## src/rtl/usb_sie_rx_os.sv

```systemverilog
// Oversampling USB SIE receiver: glitch filter, phase tracking, NRZI decode, unstuff, SYNC/EOP.
// Define USB_SIE_RX_BUS_RESET_EN to build the long-SE0 bus-reset detector.
package usb_sie_rx_pkg;
  typedef logic [7:0] bus8_t;
endpackage

module usb_sie_rx_os
  import usb_sie_rx_pkg::*;
#(
  parameter int OSR        = 4,
  parameter int LOW_SPEED  = 0,
  parameter int RESET_BITS = 32
) (
  input  logic  clk,
  input  logic  rst,
  input  logic  dn_rx,
  input  logic  dp_rx,
  input  logic  tx_active,
  output bus8_t rx_data,
  output logic  rx_valid,
  output logic  rx_active,
  output logic  rx_error,
  output logic  bus_reset
);

  localparam logic [1:0] LS_J   = (LOW_SPEED != 0) ? 2'b10 : 2'b01;
  localparam logic [1:0] LS_K   = (LOW_SPEED != 0) ? 2'b01 : 2'b10;
  localparam int         PH_W   = $clog2(OSR);
  localparam logic [PH_W-1:0] PH_MAX = PH_W'(OSR - 1);
  localparam logic [PH_W-1:0] PH_STB = PH_W'((OSR - 1) / 2);
  localparam logic [7:0] SYNC   = 8'h80;

  if (OSR < 3 || RESET_BITS < 1) begin : g_param_chk
    $error("usb_sie_rx_os: OSR must be >= 3 and RESET_BITS >= 1");
  end

  typedef enum logic [1:0] {IDLE, DATA, ABORT} state_t;

  logic [1:0] line_p0, line_p1, raw_p1, cand_p2, line_st;
  logic       accept;
  logic [PH_W-1:0] phase;
  logic       strobe, is_j, is_k, is_se0;

  // SE1 is folded into SE0 before filtering
  assign raw_p1 = (line_p1 == 2'b11) ? 2'b00 : line_p1;
  assign accept = (raw_p1 == cand_p2) && (raw_p1 != line_st);

  // Stage p0/p1: two-flop synchroniser; p2: glitch-filter candidate and accepted state
  always_ff @(posedge clk or posedge rst) begin
    if (rst) begin
      line_p0 <= LS_J;
      line_p1 <= LS_J;
      cand_p2 <= LS_J;
      line_st <= LS_J;
    end else begin
      line_p0 <= {dn_rx, dp_rx};
      line_p1 <= line_p0;
      cand_p2 <= raw_p1;
      if (accept) line_st <= raw_p1;
    end
  end

  // Phase counter realigns on every accepted edge so the strobe stays mid-bit
  always_ff @(posedge clk or posedge rst) begin
    if (rst)                  phase <= '0;
    else if (accept)          phase <= '0;
    else if (phase == PH_MAX) phase <= '0;
    else                      phase <= phase + PH_W'(1);
  end

  assign is_j   = (line_st == LS_J);
  assign is_k   = (line_st == LS_K);
  assign is_se0 = !(is_j || is_k);
  assign strobe = (phase == PH_STB) && !tx_active;

  state_t     state, state_nxt;
  logic [1:0] prev_st, prev_nxt;
  logic       se0_seen, se0_nxt;
  logic [2:0] ones, ones_nxt;
  logic [2:0] bitcnt, bitcnt_nxt;
  logic [2:0] jcnt, jcnt_nxt;
  logic [7:0] shift, shift_nxt, shifted;
  bus8_t      data_nxt;
  logic       valid_nxt, error_nxt;
  logic       bit_val, bit_en, eop, bus_rst_hit;

  assign bit_val = (line_st == prev_st);
  // The J that closes an EOP is not a data bit
  assign bit_en  = strobe && !is_se0 && !(se0_seen && is_j);
  assign eop     = strobe && se0_seen && is_j;
  assign shifted = {bit_val, shift[7:1]};

  always_comb begin
    state_nxt  = state;
    prev_nxt   = prev_st;
    se0_nxt    = se0_seen;
    ones_nxt   = ones;
    bitcnt_nxt = bitcnt;
    jcnt_nxt   = jcnt;
    shift_nxt  = shift;
    data_nxt   = rx_data;
    valid_nxt  = 1'b0;
    error_nxt  = 1'b0;

    if (strobe) begin
      se0_nxt  = is_se0;
      prev_nxt = is_se0 ? LS_J : line_st;
      jcnt_nxt = is_j ? jcnt + 3'd1 : 3'd0;
    end

    case (state)
      IDLE: begin
        ones_nxt = 3'd0;
        if (bit_en) begin
          shift_nxt = shifted;
          if (shifted == SYNC) begin
            state_nxt  = DATA;
            bitcnt_nxt = 3'd0;
          end
        end
      end
      DATA: begin
        if (eop) begin
          state_nxt = IDLE;
          error_nxt = (bitcnt != 3'd0);
        end else if (bit_en) begin
          if (ones == 3'd6) begin
            ones_nxt = 3'd0;
            if (bit_val) begin
              error_nxt = 1'b1;
              state_nxt = ABORT;
              jcnt_nxt  = 3'd0;
            end
          end else begin
            ones_nxt   = bit_val ? ones + 3'd1 : 3'd0;
            shift_nxt  = shifted;
            bitcnt_nxt = bitcnt + 3'd1;
            if (bitcnt == 3'd7) begin
              data_nxt  = shifted;
              valid_nxt = 1'b1;
            end
          end
        end
      end
      ABORT: begin
        if (eop || (strobe && is_j && jcnt == 3'd7)) state_nxt = IDLE;
      end
      default: state_nxt = IDLE;
    endcase

    if (bus_rst_hit && state != IDLE) state_nxt = IDLE;

    if (tx_active) begin
      state_nxt = IDLE;
      valid_nxt = 1'b0;
      error_nxt = 1'b0;
    end

    if (state_nxt == IDLE && state != IDLE) begin
      shift_nxt = 8'hFF;
      ones_nxt  = 3'd0;
    end
  end

  // Stage p3: decoder state and registered outputs
  always_ff @(posedge clk or posedge rst) begin
    if (rst) begin
      state     <= IDLE;
      prev_st   <= LS_J;
      se0_seen  <= 1'b0;
      ones      <= 3'd0;
      bitcnt    <= 3'd0;
      jcnt      <= 3'd0;
      shift     <= 8'hFF;
      rx_data   <= 8'h00;
      rx_valid  <= 1'b0;
      rx_error  <= 1'b0;
      rx_active <= 1'b0;
    end else begin
      state     <= state_nxt;
      prev_st   <= prev_nxt;
      se0_seen  <= se0_nxt;
      ones      <= ones_nxt;
      bitcnt    <= bitcnt_nxt;
      jcnt      <= jcnt_nxt;
      shift     <= shift_nxt;
      rx_data   <= data_nxt;
      rx_valid  <= valid_nxt;
      rx_error  <= error_nxt;
      rx_active <= (state_nxt != IDLE);
    end
  end

`ifdef USB_SIE_RX_BUS_RESET_EN
  localparam int RST_MAX = RESET_BITS * OSR;
  localparam int RC_W    = $clog2(RST_MAX + 1);

  logic [RC_W-1:0] rst_cnt, rst_cnt_nxt;

  function automatic logic [RC_W-1:0] sat_inc(input logic [RC_W-1:0] v);
    return (v == RC_W'(RST_MAX)) ? v : v + RC_W'(1);
  endfunction

  assign rst_cnt_nxt = is_se0 ? sat_inc(rst_cnt) : '0;
  assign bus_rst_hit = (rst_cnt == RC_W'(RST_MAX));

  always_ff @(posedge clk or posedge rst) begin
    if (rst) begin
      rst_cnt   <= '0;
      bus_reset <= 1'b0;
    end else begin
      rst_cnt   <= rst_cnt_nxt;
      bus_reset <= (rst_cnt_nxt == RC_W'(RST_MAX));
    end
  end
`else
  assign bus_rst_hit = 1'b0;
  assign bus_reset   = 1'b0;
`endif

endmodule

```

## config.mk

```make
export PLATFORM = ihp-sg13g2
export DESIGN_NAME = usb_sie_rx_os
export DESIGN_NICKNAME = d
export VERILOG_FILES = /design/src/rtl/usb_sie_rx_os.sv
export SDC_FILE = /design/constraint.sdc
export NUM_CORES = 1
export LEC_CHECK = 0
export ABC_AREA = 1
export BUFFER_PORTS_ARGS = -buffer_cell sg13g2_buf_2
export CAP_MARGIN = 20
export CORE_MARGIN = 35
export CORE_UTILIZATION = 30
export DETAILED_ROUTE_END_ITERATION = 7
export GPL_ROUTABILITY_DRIVEN = 1
export GPL_TIMING_DRIVEN = 0
export HOLD_SLACK_MARGIN = 0.08
export PLACE_DENSITY = 0.55
export SYNTH_ARGS = -nofsm -noshare
export SYNTH_HDL_FRONTEND = slang
export SYNTH_SLANG_ARGS = --single-unit
```

## constraint.sdc

```tcl
create_clock -name clk -period 1.3 [get_ports clk]
set_input_delay 0 -clock clk [delete_from_list [all_inputs] [get_ports clk]]
set_output_delay 0 -clock clk [all_outputs]
set_load 0.01 [all_outputs]
```

Word-level counts from Yosys, hierarchy flattened
Index checks and enable logic that the tools add are counted.
- logic and storage cells: 121
- output and inout bits: 12
- register bits after elaboration: 43
- bits of input ports: 5
- $add $sub $neg: 4
- bitwise logic cells: 2
- equal/unequal tests: 23
- muxes and demuxes: 50
- reductions and logical operators: 26
- operators with widths (kind ; number):
    $mux 3 ; 17
    $mux 8 ; 5
    $mux 2 ; 12
    $pmux 8 s2 ; 1
    $mux 1 ; 12
    $ne 3x3->1 const B ; 4
    $pmux 3 s2 ; 2
    $logic_and 1x1->1 ; 10
    $ne 2x2->1 const B ; 5
    $reduce_and 5->1 ; 2
    $add 3x1->3 const B ; 3
    $eq 3x3->1 const B ; 3
    $eq 2x2->1 const B ; 4
    $eq 8x8->1 const B ; 1
    $eq 2x1->1 const B ; 3
    $pmux 2 s3 ; 1
    $reduce_and 6->1 ; 1
    $reduce_bool 2->1 ; 3
    $reduce_bool 3->1 ; 2
    $eq 2x2->1 ; 2
    $logic_not 2->1 ; 2
    $logic_not 1->1 ; 3
    $reduce_and 3->1 ; 1
    $add 2x1->2 const B ; 1
    3 further kinds ; 5

Logic depth before layout (Yosys ltp)
Gate-level depths: netlist of run 1.
- depth after elaboration: 12
- gate-level depth with buffers: 13
- gate-level depth less buffers: 13

Worst setup path before layout of run 1
OpenSTA, ideal clock, no wires.
- kind: reg2reg
- start: reg line_st[1]
- end: reg shift[6]
- setup time: 0.120 ns
- period minus slack after synthesis: 1.123 ns
- required time: 1.180 ns
- setup slack: 0.177 ns
- data arrival time: 1.004 ns
- path buffers: 0
- cell stages (with the launch flop): 13
- cells stage by stage: dfrbpq_1 > xnor2_1 > nand2_2 > nor2b_1 > nand2_1 > nand2_2 > nand2_2 > nand2_2 > nand2_2 > nor2_2 > nor2_1 > nand2_1 > nand2_1
- cells in the longest elaborated chain, start to end: 12
- RTL lines (item ; line ; source):
    start: declaration ; 39 ; logic [1:0] line_p0, line_p1, raw_p1, cand_p2, line_st;
    start signal: assignment ; 59 ; if (accept) line_st <= raw_p1;
    parallel branches: the longest is 12 deep, another holds $eq 8x8->1 ; n/a ;
    end signal: assignment ; 186 ; shift <= shift_nxt;
    end: declaration ; 82 ; logic [7:0] shift, shift_nxt, shifted;
Several ways; the timed one is not identified.
A chain may end at the register's enable or synchronous reset.

Worst setup path in the final report of run 1
- start: reg ones[1]
- end: reg shift[6]
- cells in the longest elaborated chain, start to end: 10
- RTL lines (item ; line ; source):
    start: declaration ; 79 ; logic [2:0] ones, ones_nxt;
    start signal: assignment ; 183 ; ones <= ones_nxt;
    $eq 3x3->1 * ; 127 ; if (ones == 3'd6) begin
    $mux 2 ; 127 ;
    $mux 2 ; 126 ; end else if (bit_en) begin
    $mux 2 ; 123 ; if (eop) begin
    $pmux 2 s3 ; 111 ; case (state)
    $mux 2 ; 153 ; if (tx_active) begin
    $logic_not 2->1 ; 159 ; if (state_nxt == IDLE && state != IDLE) begin
    $logic_and 1x1->1 ; 159 ;
    $ne 3x3->1 (no line) / $reduce_bool 3->1 (equally long branches) ; n/a ;
    $reduce_and 5->1 (no line) ; n/a ;
Every way passes the cells marked *; elsewhere a longest branch is shown, timed or not.

==> reports/results.tsv, run 1 <==
metric	value	unit
status	complete, no violations	
WS Path Type	flop to flop	
share of cells above drive strength 1	20.69	%
Port Buf Inserts	15	
Die Height	178.8	um
Critical Path RT	1.42	ns
Startpoint Class	flop	
Slew HR	90.24	%
worst-case clock buffer depth	2	
Post-Layout Cell Count	290	
Die X	178.8	um
CP arrival	1.36	ns
worst-margin pin slew	0.2447	ns
most frequent cell after synthesis	nand2_1	
first-iteration detailed-routing DRC count	40	
cell area after synthesis	3553	um^2
fin crit share	95.90	%
drt total wl	5853	um
GRT Residual Overflow	0	
# diodes	0	
register area share after synthesis	57.92	%
fmax	802.1	MHz
Max Cap Viol	0	
synth-to-layout area growth	18.74	%
Worst Slack Setup Final	0.05333	ns
Yosys cell types	22	
GRT Util Overall	2.618	%
cell count after synthesis	224	
CTS Buf Count	9	
final setup fails	0	
Initial Util	30.94	%
Critical path buffers and inverters	0	
Primary FF master, synth	dfrbpq_1	
Syn Area/Cell	15.86	um^2
Top cell by count, worst path	nand2_2	
Total Power	3.292	mW
Nets	291	
RSZ-0062 raised after global routing	yes	
worst path cell trace	nand2_2 -> nor2_2 -> nor2b_2 -> nand2_1 -> nand2_2 -> nand2_2 -> nand2_2 -> nand2_2 -> nor2_2 -> nor2_1 -> nand2_1 -> nand2_1	
Die Area	31980	um^2
Setup crit end kind	flop	
switching share of power	22.07	%
max-slew violations	0	
Max VDD drop	6.660	mV
Via density	5.469	
largest net degree at the start of global routing	9	
RePlAce Congestion	0.4822	
Final Hold Viols	0	
Comb power frac	17.6	%
Pwr per Cell Area	780.4	nW/um^2
antenna violations before repair	0	
total negative slack	0	ns
clock-pin slew on the worst setup and hold paths	0.05	ns
Syn. warnings	1	
P_int	2.565	mW
CP delay by family, top	simple AND/OR/NAND/NOR gates	
Worst-Skew Late Latency	0.23	ns
sequential power share	65.2	%
root buffer cell	buf_4	
CP Max Fanout	7	
area leader, netlist	dfrbpq_1	
Crit-path slowest cell	dfrbpq_2	
Clock power frac	17.2	%
htree depth	3	
row cnt	28	
first-pass GRT wire length	9345	um
post-synth top area share	57.92	%
detailed-route via count	1586	
io pins	17	
Clock Skews	0.004778	ns
Max stage delay on crit path	0.22	ns
DRT antenna net count	0	
Post-DP HPWL	4071	um
max-fanout violation count	0	
HP Class	input pin to asynchronous set/reset pin	
CTS Sinks	42	
Net Switching	726.5	uW
dpl ws	-0.1171	ns
vias in the first global route	1616	
Util after Layout	36.74	%
syn_nets	229	
Yosys reg bits	42	
LEAKAGE	466.4	nW
synth cell count leaders	nand2_1, dfrbpq_1, inv_1	
drt pass-1 iters	4	
Period minus WS final	1.247	ns
CTS tree	built	
placed insts	247	
core footprint	11480	um^2
ranking of synthesized cells by area	dfrbpq_1, nand2_1, o21ai_1, inv_1, nor2_1	
DRC	0	
WL/cell	20.18	um
tap cells	0	
-- logic make-up after synthesis --
kind of cell | Yosys count | share of synthesized area (%)
buffers and inverters | 31 | 4.954
AO/OA/AOI/OAI | 35 | 9.547
AND/OR/NAND/NOR | 110 | 25.33
XOR/XNOR | 5 | 2.043
flip-flops | 42 | 57.92
other | 1 | 0.2043
-- layer usage --
metal   routed length, um  track usage (%)
Metal5                  0                0
Metal4                112                0
Metal3               2708            4.561
Metal2               3032            6.056
-- cell usage in the layout (no fill, tap or decap) --
cell type,count
nand2_1,50
nand3_1,6
nor3_1,4
nor3_2,1
a22oi_1,4
xor2_1,2
inv_1,34
nor2_2,10
dlygate4sd3_1,3
nand2_2,11
a21o_1,1
nor2b_1,8
buf_1,31
xnor2_1,3
buf_2,18
dfrbpq_1,38
nor2b_2,1
nand2b_1,4
nor2_1,13
nand3b_1,2
buf_8,1
inv_2,1
buf_4,9
tielo,1
a21oi_1,6
a21oi_2,4
o21ai_1,20
dfrbpq_2,4
-- tightest hold or removal path: cells and delay by family --
family,cells,cell delay (ns)
buffers and inverters,3,0.25
-- worst paths after layout --
| check | startpoint | end | slack [ns] | depth (start not counted) |
|---|---|---|---|---|
| min reg2reg | line_p0[1] | line_p1[1] | 0.20 | 0 |
| min in group clk | line_p0[1] | line_p1[1] | 0.20 | 0 |
| max in group asynchronous | rst | cand_p2[0] | 0.82 | 4 |
| max | ones[1] | shift[6] | 0.05 | 12 |
| min | rst | shift[3] | 0.15 | 3 |
| max reg2reg | ones[1] | shift[6] | 0.05 | 12 |
-- flip-flops by register name, summed over array words and instances (netlist names), 2 cells and up --
name	flops
rx_data	8
state	2
bitcnt	3
prev_st	2
cand_p2	2
jcnt	3
line_p1	2
line_p0	2
line_st	2
phase	2
shift	7
ones	3
-- final cells by class --
cell class | instances | area, um^2
Multi-Input combinational cell | 150 | 1363
Timing Repair Buffer | 51 | 444.5
Clock inverter | 6 | 32.66
Buffer | 2 | 16.33
Tie cell | 1 | 7.258
Fill cell | 764 | 7263
Sequential cell | 42 | 2065
Clock buffer | 9 | 130.6
Inverter | 29 | 159.7
-- repair_timing --
action                                 in CTS  in global routing
pin swaps                                   5                  9
setup buffers                              13                 12
cloned                                      0                  0
setup endpoints to repair                  16                 19
resized for setup                           6                 11
endpoints found under the hold margin       4                  0
hold buffers                                3                  0
-- power groups by stage --
stage               registers, mW  logic (mW)  clock network, mW
detailed placement           2.16       0.461                  0
finish                       2.15       0.581              0.566
global placement             2.16       0.449                  0
global route                 2.16       0.651              0.640
CTS                          2.15       0.493              0.586
floorplan                    2.13       0.381                  0
-- per-stage QoR --
step / instance area, um^2 / hold WS, ns
final: 4218 / 0.1462
after global routing: 4218 / 0.1604
after CTS: 4086 / 0.1409
after detailed placement: 3747 / 0.09258
after global placement: 3689 / 0.09301
after floorplan: 3553 / 0.03223
Note: power is estimated with default switching activity, not from simulation.
==> inputs of run 2 (changes only) <==
- CORE_MARGIN: 35 -> default
- RECOVER_POWER: default -> 100
==> run 2 against run 1 <==
Effect of this change:
- sequential share of layout area down 0.40 points
- first-iteration DRC count up 45%
- count of clock-buffer cells in the layout unchanged
- cell area up 0.90%
- combinational power up 1%
- critical path type unchanged
- largest cell class unchanged
==> reports/results.tsv, run 2 (synthesized netlist as in run 1, its figures left out) <==
metric	value	unit
GRT Residual Overflow	0	
Via density	5.306	
Max stage delay on crit path	0.20	ns
Crit-path slowest cell	dfrbpq_2	
synth-to-layout area growth	19.82	%
antenna violations before repair	0	
Max VDD drop	6.617	mV
WL/cell	19.27	um
CP delay by family, top	simple AND/OR/NAND/NOR gates	
Metal2 usage	10.20	%
Clock Skews	0.007531	ns
Slew HR	90.79	%
Period minus WS final	1.261	ns
Port Buf Inserts	15	
wire length on Metal3	2520	um
Util after Layout	37.07	%
P_int	2.572	mW
wire length on Metal4	75	um
row cnt	28	
Final Hold Viols	0	
dpl ws	-0.1309	ns
clock-pin slew on the worst setup and hold paths	0.04	ns
Die Area	20680	um^2
fin crit share	96.99	%
Top cell by count, worst path	nand2_2	
tap cells	0	
HP Class	flop to flop	
detailed-route via count	1560	
Post-DP HPWL	3859	um
Worst Slack Setup Final	0.03910	ns
max-slew violations	0	
# diodes	0	
Max Cap Viol	0	
drt pass-1 iters	4	
Clock power frac	17.3	%
LEAKAGE	462.3	nW
max FFs per register	8	
first-iteration detailed-routing DRC count	58	
CTS Buf Count	9	
fillers	761	
final setup fails	0	
Largest regs	rx_data (8), shift (7)	
sequential power share	64.9	%
GR Util Metal4	0	%
root buffer cell	buf_4	
commonest non-fill, non-tap cell in the layout	nand2_1	
Comb power frac	17.8	%
WS Path Type	flop to flop	
htree depth	3	
DRT antenna net count	0	
core footprint	11480	um^2
Nets	295	
worst path cell trace	inv_2 -> nor2_2 -> nand2_2 -> a21oi_2 -> nand3_1 -> nand2_2 -> nand2_2 -> nand2_2 -> nor2_2 -> buf_8 -> nor2b_1 -> nand2_1 -> nand2_1	
Worst-Skew Late Latency	0.24	ns
switching share of power	21.93	%
CTS tree	built	
Net Switching	722.9	uW
leading cell types in the layout, fill and taps excluded	nand2_1, buf_1, dfrbpq_1, inv_1, o21ai_1	
fmax	793.1	MHz
worst-margin pin slew	0.2310	ns
Die Height	143.8	um
worst-case clock buffer depth	2	
Setup crit end kind	flop	
wl on Metal2	3068	um
status	complete, no violations	
DRC	0	
drt total wl	5664	um
RePlAce Congestion	0.4646	
gr busiest metal	Metal2	
Critical path buffers and inverters	2	
share of cells above drive strength 1	18.03	%
Startpoint Class	flop	
GRT Util Overall	4.077	%
vias in the first global route	1605	
Pwr per Cell Area	774.3	nW/um^2
RSZ-0062 raised after global routing	yes	
global routing usage on Metal3	6.518	%
CP arrival	1.37	ns
CTS Sinks	42	
Critical Path RT	1.41	ns
Initial Util	30.94	%
Die X	143.8	um
CP Max Fanout	7	
Top reg by flops	rx_data	
first-pass GRT wire length	9266	um
largest net degree at the start of global routing	9	
max-fanout violation count	0	
io pins	17	
[run 2: power by group through the flow]
| stage | Combinational (mW) | Clock [mW] | Sequential (mW) |
|---|---|---|---|
| after floorplan | 0.381 | 0 | 2.13 |
| after global placement | 0.448 | 0 | 2.16 |
| after CTS | 0.528 | 0.590 | 2.15 |
| after global routing | 0.663 | 0.652 | 2.16 |
| final | 0.587 | 0.569 | 2.14 |
| after detailed placement | 0.458 | 0 | 2.16 |
[run 2: worst paths after layout]
path                       slack [ns]         end       start  cells past startpoint
hold / removal                   0.20  line_p1[1]  line_p0[1]                      0
setup reg to reg                 0.04    shift[3]    phase[0]                     13
min in group asynchronous        0.46    rx_valid         rst                      4
hold reg to reg                  0.20  line_p1[1]  line_p0[1]                      0
max in group asynchronous        0.31   rx_active         rst                      6
setup / recovery                 0.04    shift[3]    phase[0]                     13
[run 2: per-layer routing]
metal | up-vias | share of wire (%)
Metal1 | 875 | -
Metal2 | 669 | 54
Metal3 | 16 | 44
Metal4 | 0 | 1.3
Metal5 | - | 0
[run 2: metrics by stage]
stage          std cells  power (mW)  area [um^2]  hold WS [ns]   TNS (ns)
6_report             294       3.296         4257        0.1965          0
5_1_grt              294       3.475         4257        0.2038    -0.5594
4_1_cts              281       3.267         4104        0.1984  -0.004690
3_5_place_dp         247       2.622         3747       0.09191     -1.210
3_3_place_gp         239       2.612         3689       0.09219    -0.5120
2_1_floorplan        224       2.514         3553       0.03223          0
[run 2: area by class of cell]
| type | instances | area (um^2) | share of cell area, % |
|---|---|---|---|
| buffer | 2 | 16.33 | 0.3836 |
| tie | 1 | 7.258 | 0.1705 |
| clock buffer | 9 | 130.6 | 3.069 |
| timing repair buffer | 55 | 473.6 | 11.13 |
| multi-input combinational | 150 | 1368 | 32.14 |
| inverter | 29 | 161.5 | 3.794 |
| clock inverter | 6 | 32.66 | 0.7673 |
| sequential | 42 | 2067 | 48.55 |
[run 2: timing repair]
action,4_1_cts,5_1_grt
setup buffers,14,15
hold endpoints to repair,5,0
hold buffers,5,0
pin swaps,5,12
endpoints found under the setup margin,16,24
resized for setup,5,17
gates cloned,0,0
[run 2: worst register-to-register path: cells and delay by family, from the launching register on]
kind	cells	stage delay (ns)
compound gates	1	0.14
buf+inv	2	0.13
flops	1	0.20
simple gates	10	0.68
==> inputs of run 3 (changes only) <==
- REMOVE_ABC_BUFFERS: default -> 1
==> run 3 against run 2 <==
Effect of this change:
- via count is 1.5% lower
- sequential cell count is the same
- worst setup slack got worse by 0.029 ns
- count of clock-buffer cells in the layout unchanged
- sequential share of layout area up 1.1 points
- critical path type is now input pin to flop
- largest cell class unchanged
==> reports/results.tsv, run 3 (synthesized netlist as in run 1, its figures left out) <==
metric	value	unit
dpl ws	-0.06142	ns
Nets	291	
Port Buf Inserts	15	
first-iteration detailed-routing DRC count	32	
worst path cell trace	dlygate4sd3_1 -> buf_2 -> inv_1 -> nand2_2 -> a21oi_2 -> nand3_1 -> nand2_1 -> nand2_2 -> nand2_2 -> buf_1 -> buf_2 -> nand3_1 -> a21oi_1	
Critical Path RT	1.40	ns
Top reg by flops	rx_data	
Via density	5.297	
GRT Residual Overflow	0	
LEAKAGE	468.0	nW
Clock Skews	0.005532	ns
detailed-route via count	1536	
Max stage delay on crit path	0.36	ns
tap cells	0	
Post-Layout Cell Count	290	
placed insts	247	
core footprint	11480	um^2
CTS Sinks	42	
GRT Util Overall	3.790	%
io pins	17	
Final Hold Viols	0	
RSZ-0062 raised after global routing	yes	
total negative slack	0	ns
vias in the first global route	1554	
RePlAce Congestion	0.4536	
Largest regs	rx_data (8), shift (7)	
Max VDD drop	10.18	mV
Worst-Skew Late Latency	0.23	ns
first-pass GRT wire length	8719	um
CP Max Fanout	6	
DRC	0	
status	complete, no violations	
HP Class	input pin to asynchronous set/reset pin	
clock-pin slew on the worst setup and hold paths	0.04	ns
# diodes	0	
antenna violations before repair	0	
final setup fails	0	
fmax	775.5	MHz
leading cell types in the layout, fill and taps excluded	nand2_1, buf_1, dfrbpq_1, inv_1, o21ai_1	
Die X	143.8	um
WS Path Type	input pin to flop	
Setup crit end kind	flop	
Total Power	3.259	mW
Min Hold Slack	0.1046	ns
Max Cap Viol	0	
worst-margin pin slew	0.2384	ns
Startpoint Class	input pin	
Slew HR	90.49	%
row cnt	28	
max FFs per register	8	
Period minus WS final	1.289	ns
Post-DP HPWL	3740	um
fin crit share	99.19	%
DRT antenna net count	0	
CP arrival	1.39	ns
Die Area	20680	um^2
fillers	772	
CTS Buf Count	9	
share of cells above drive strength 1	14.48	%
root buffer cell	buf_4	
FF/Latch Area	2067	um^2
max-fanout violation count	0	
drt pass-1 iters	4	
Top cell by count, worst path	nand2_2	
commonest non-fill, non-tap cell in the layout	nand2_1	
htree depth	3	
Worst Slack Setup Final	0.01054	ns
CTS tree	built	
worst-case clock buffer depth	2	
max-slew violations	0	
multi-input logic area	1334	um^2
Die Height	143.8	um
Pwr per Cell Area	783.6	nW/um^2
largest net degree at the start of global routing	9	
drt total wl	5371	um
Crit-path slowest cell	dlygate4sd3_1	
synth-to-layout area growth	17.06	%
WL/cell	18.52	um
Initial Util	30.94	%
-- run 3: cell count changes in the layout (fill, tap and decap cells not counted), sizes merged --
cell / previous run / this run
buf: 61 / 59
dlygate4sd3: 5 / 3
-- run 3: area by class of cell --
cell class	instances	share of cell area (%)
tie	1	0.1745
timing repair buffer	53	10.30
clock inverter	6	0.7853
inverter	29	3.839
sequential	42	49.69
clock buffer	9	3.141
multi-input combinational	150	32.07
-- run 3: through the flow --
step / instance area (um^2) / utilization (%)
global placement: 3672 / 31.98
floorplan: 3536 / -
detailed placement: 3745 / 32.62
CTS: 4030 / 35.10
finish: 4159 / 36.22
global route: 4159 / 36.22
-- run 3: final timing paths --
path | startpoint | end | slack (ns) | depth (start not counted)
max | tx_active | ones[1] | 0.01 | 13
min | rst | prev_st[1] | 0.10 | 3
max in group asynchronous | rst | line_p0[1] | 0.68 | 5
min in group clk | line_p0[0] | line_p1[0] | 0.20 | 0
max reg2reg | phase[0] | ones[1] | 0.02 | 12
min reg2reg | line_p0[0] | line_p1[0] | 0.20 | 0
-- run 3: per-layer routing --
layer   vias to the layer above  global-route usage (%)  wire (um)
Metal3                       18                   6.290       2362
Metal4                        0                       0         51
Metal2                      654                   9.183       2957
Metal5                        -                       0          0
Metal1                      864                       -          -
-- run 3: repair_timing --
| item | 4_1_cts | 5_1_grt |
|---|---|---|
| gates cloned | 0 | 0 |
| setup buffers | 8 | 18 |
| pin swaps | 4 | 9 |
| hold buffers | 3 | 0 |
| hold endpoints to repair | 4 | 0 |
| gates resized for setup | 6 | 8 |
| setup endpoints to repair | 14 | 18 |
-- run 3: critical path: cells and delay by family --
| family | cells | cell delay, ns |
|---|---|---|
| AO/OA/AOI/OAI | 2 | 0.21 |
| buffers and inverters | 5 | 0.68 |
| AND/OR/NAND/NOR | 6 | 0.49 |
-- run 3: power by group --
| part | switching (mW) | internal (mW) |
|---|---|---|
| Sequential | 0.108 | 2.03 |
| Clock | 0.292 | 0.268 |
| Combinational | 0.294 | 0.267 |
| Total | 0.693 | 2.56 |
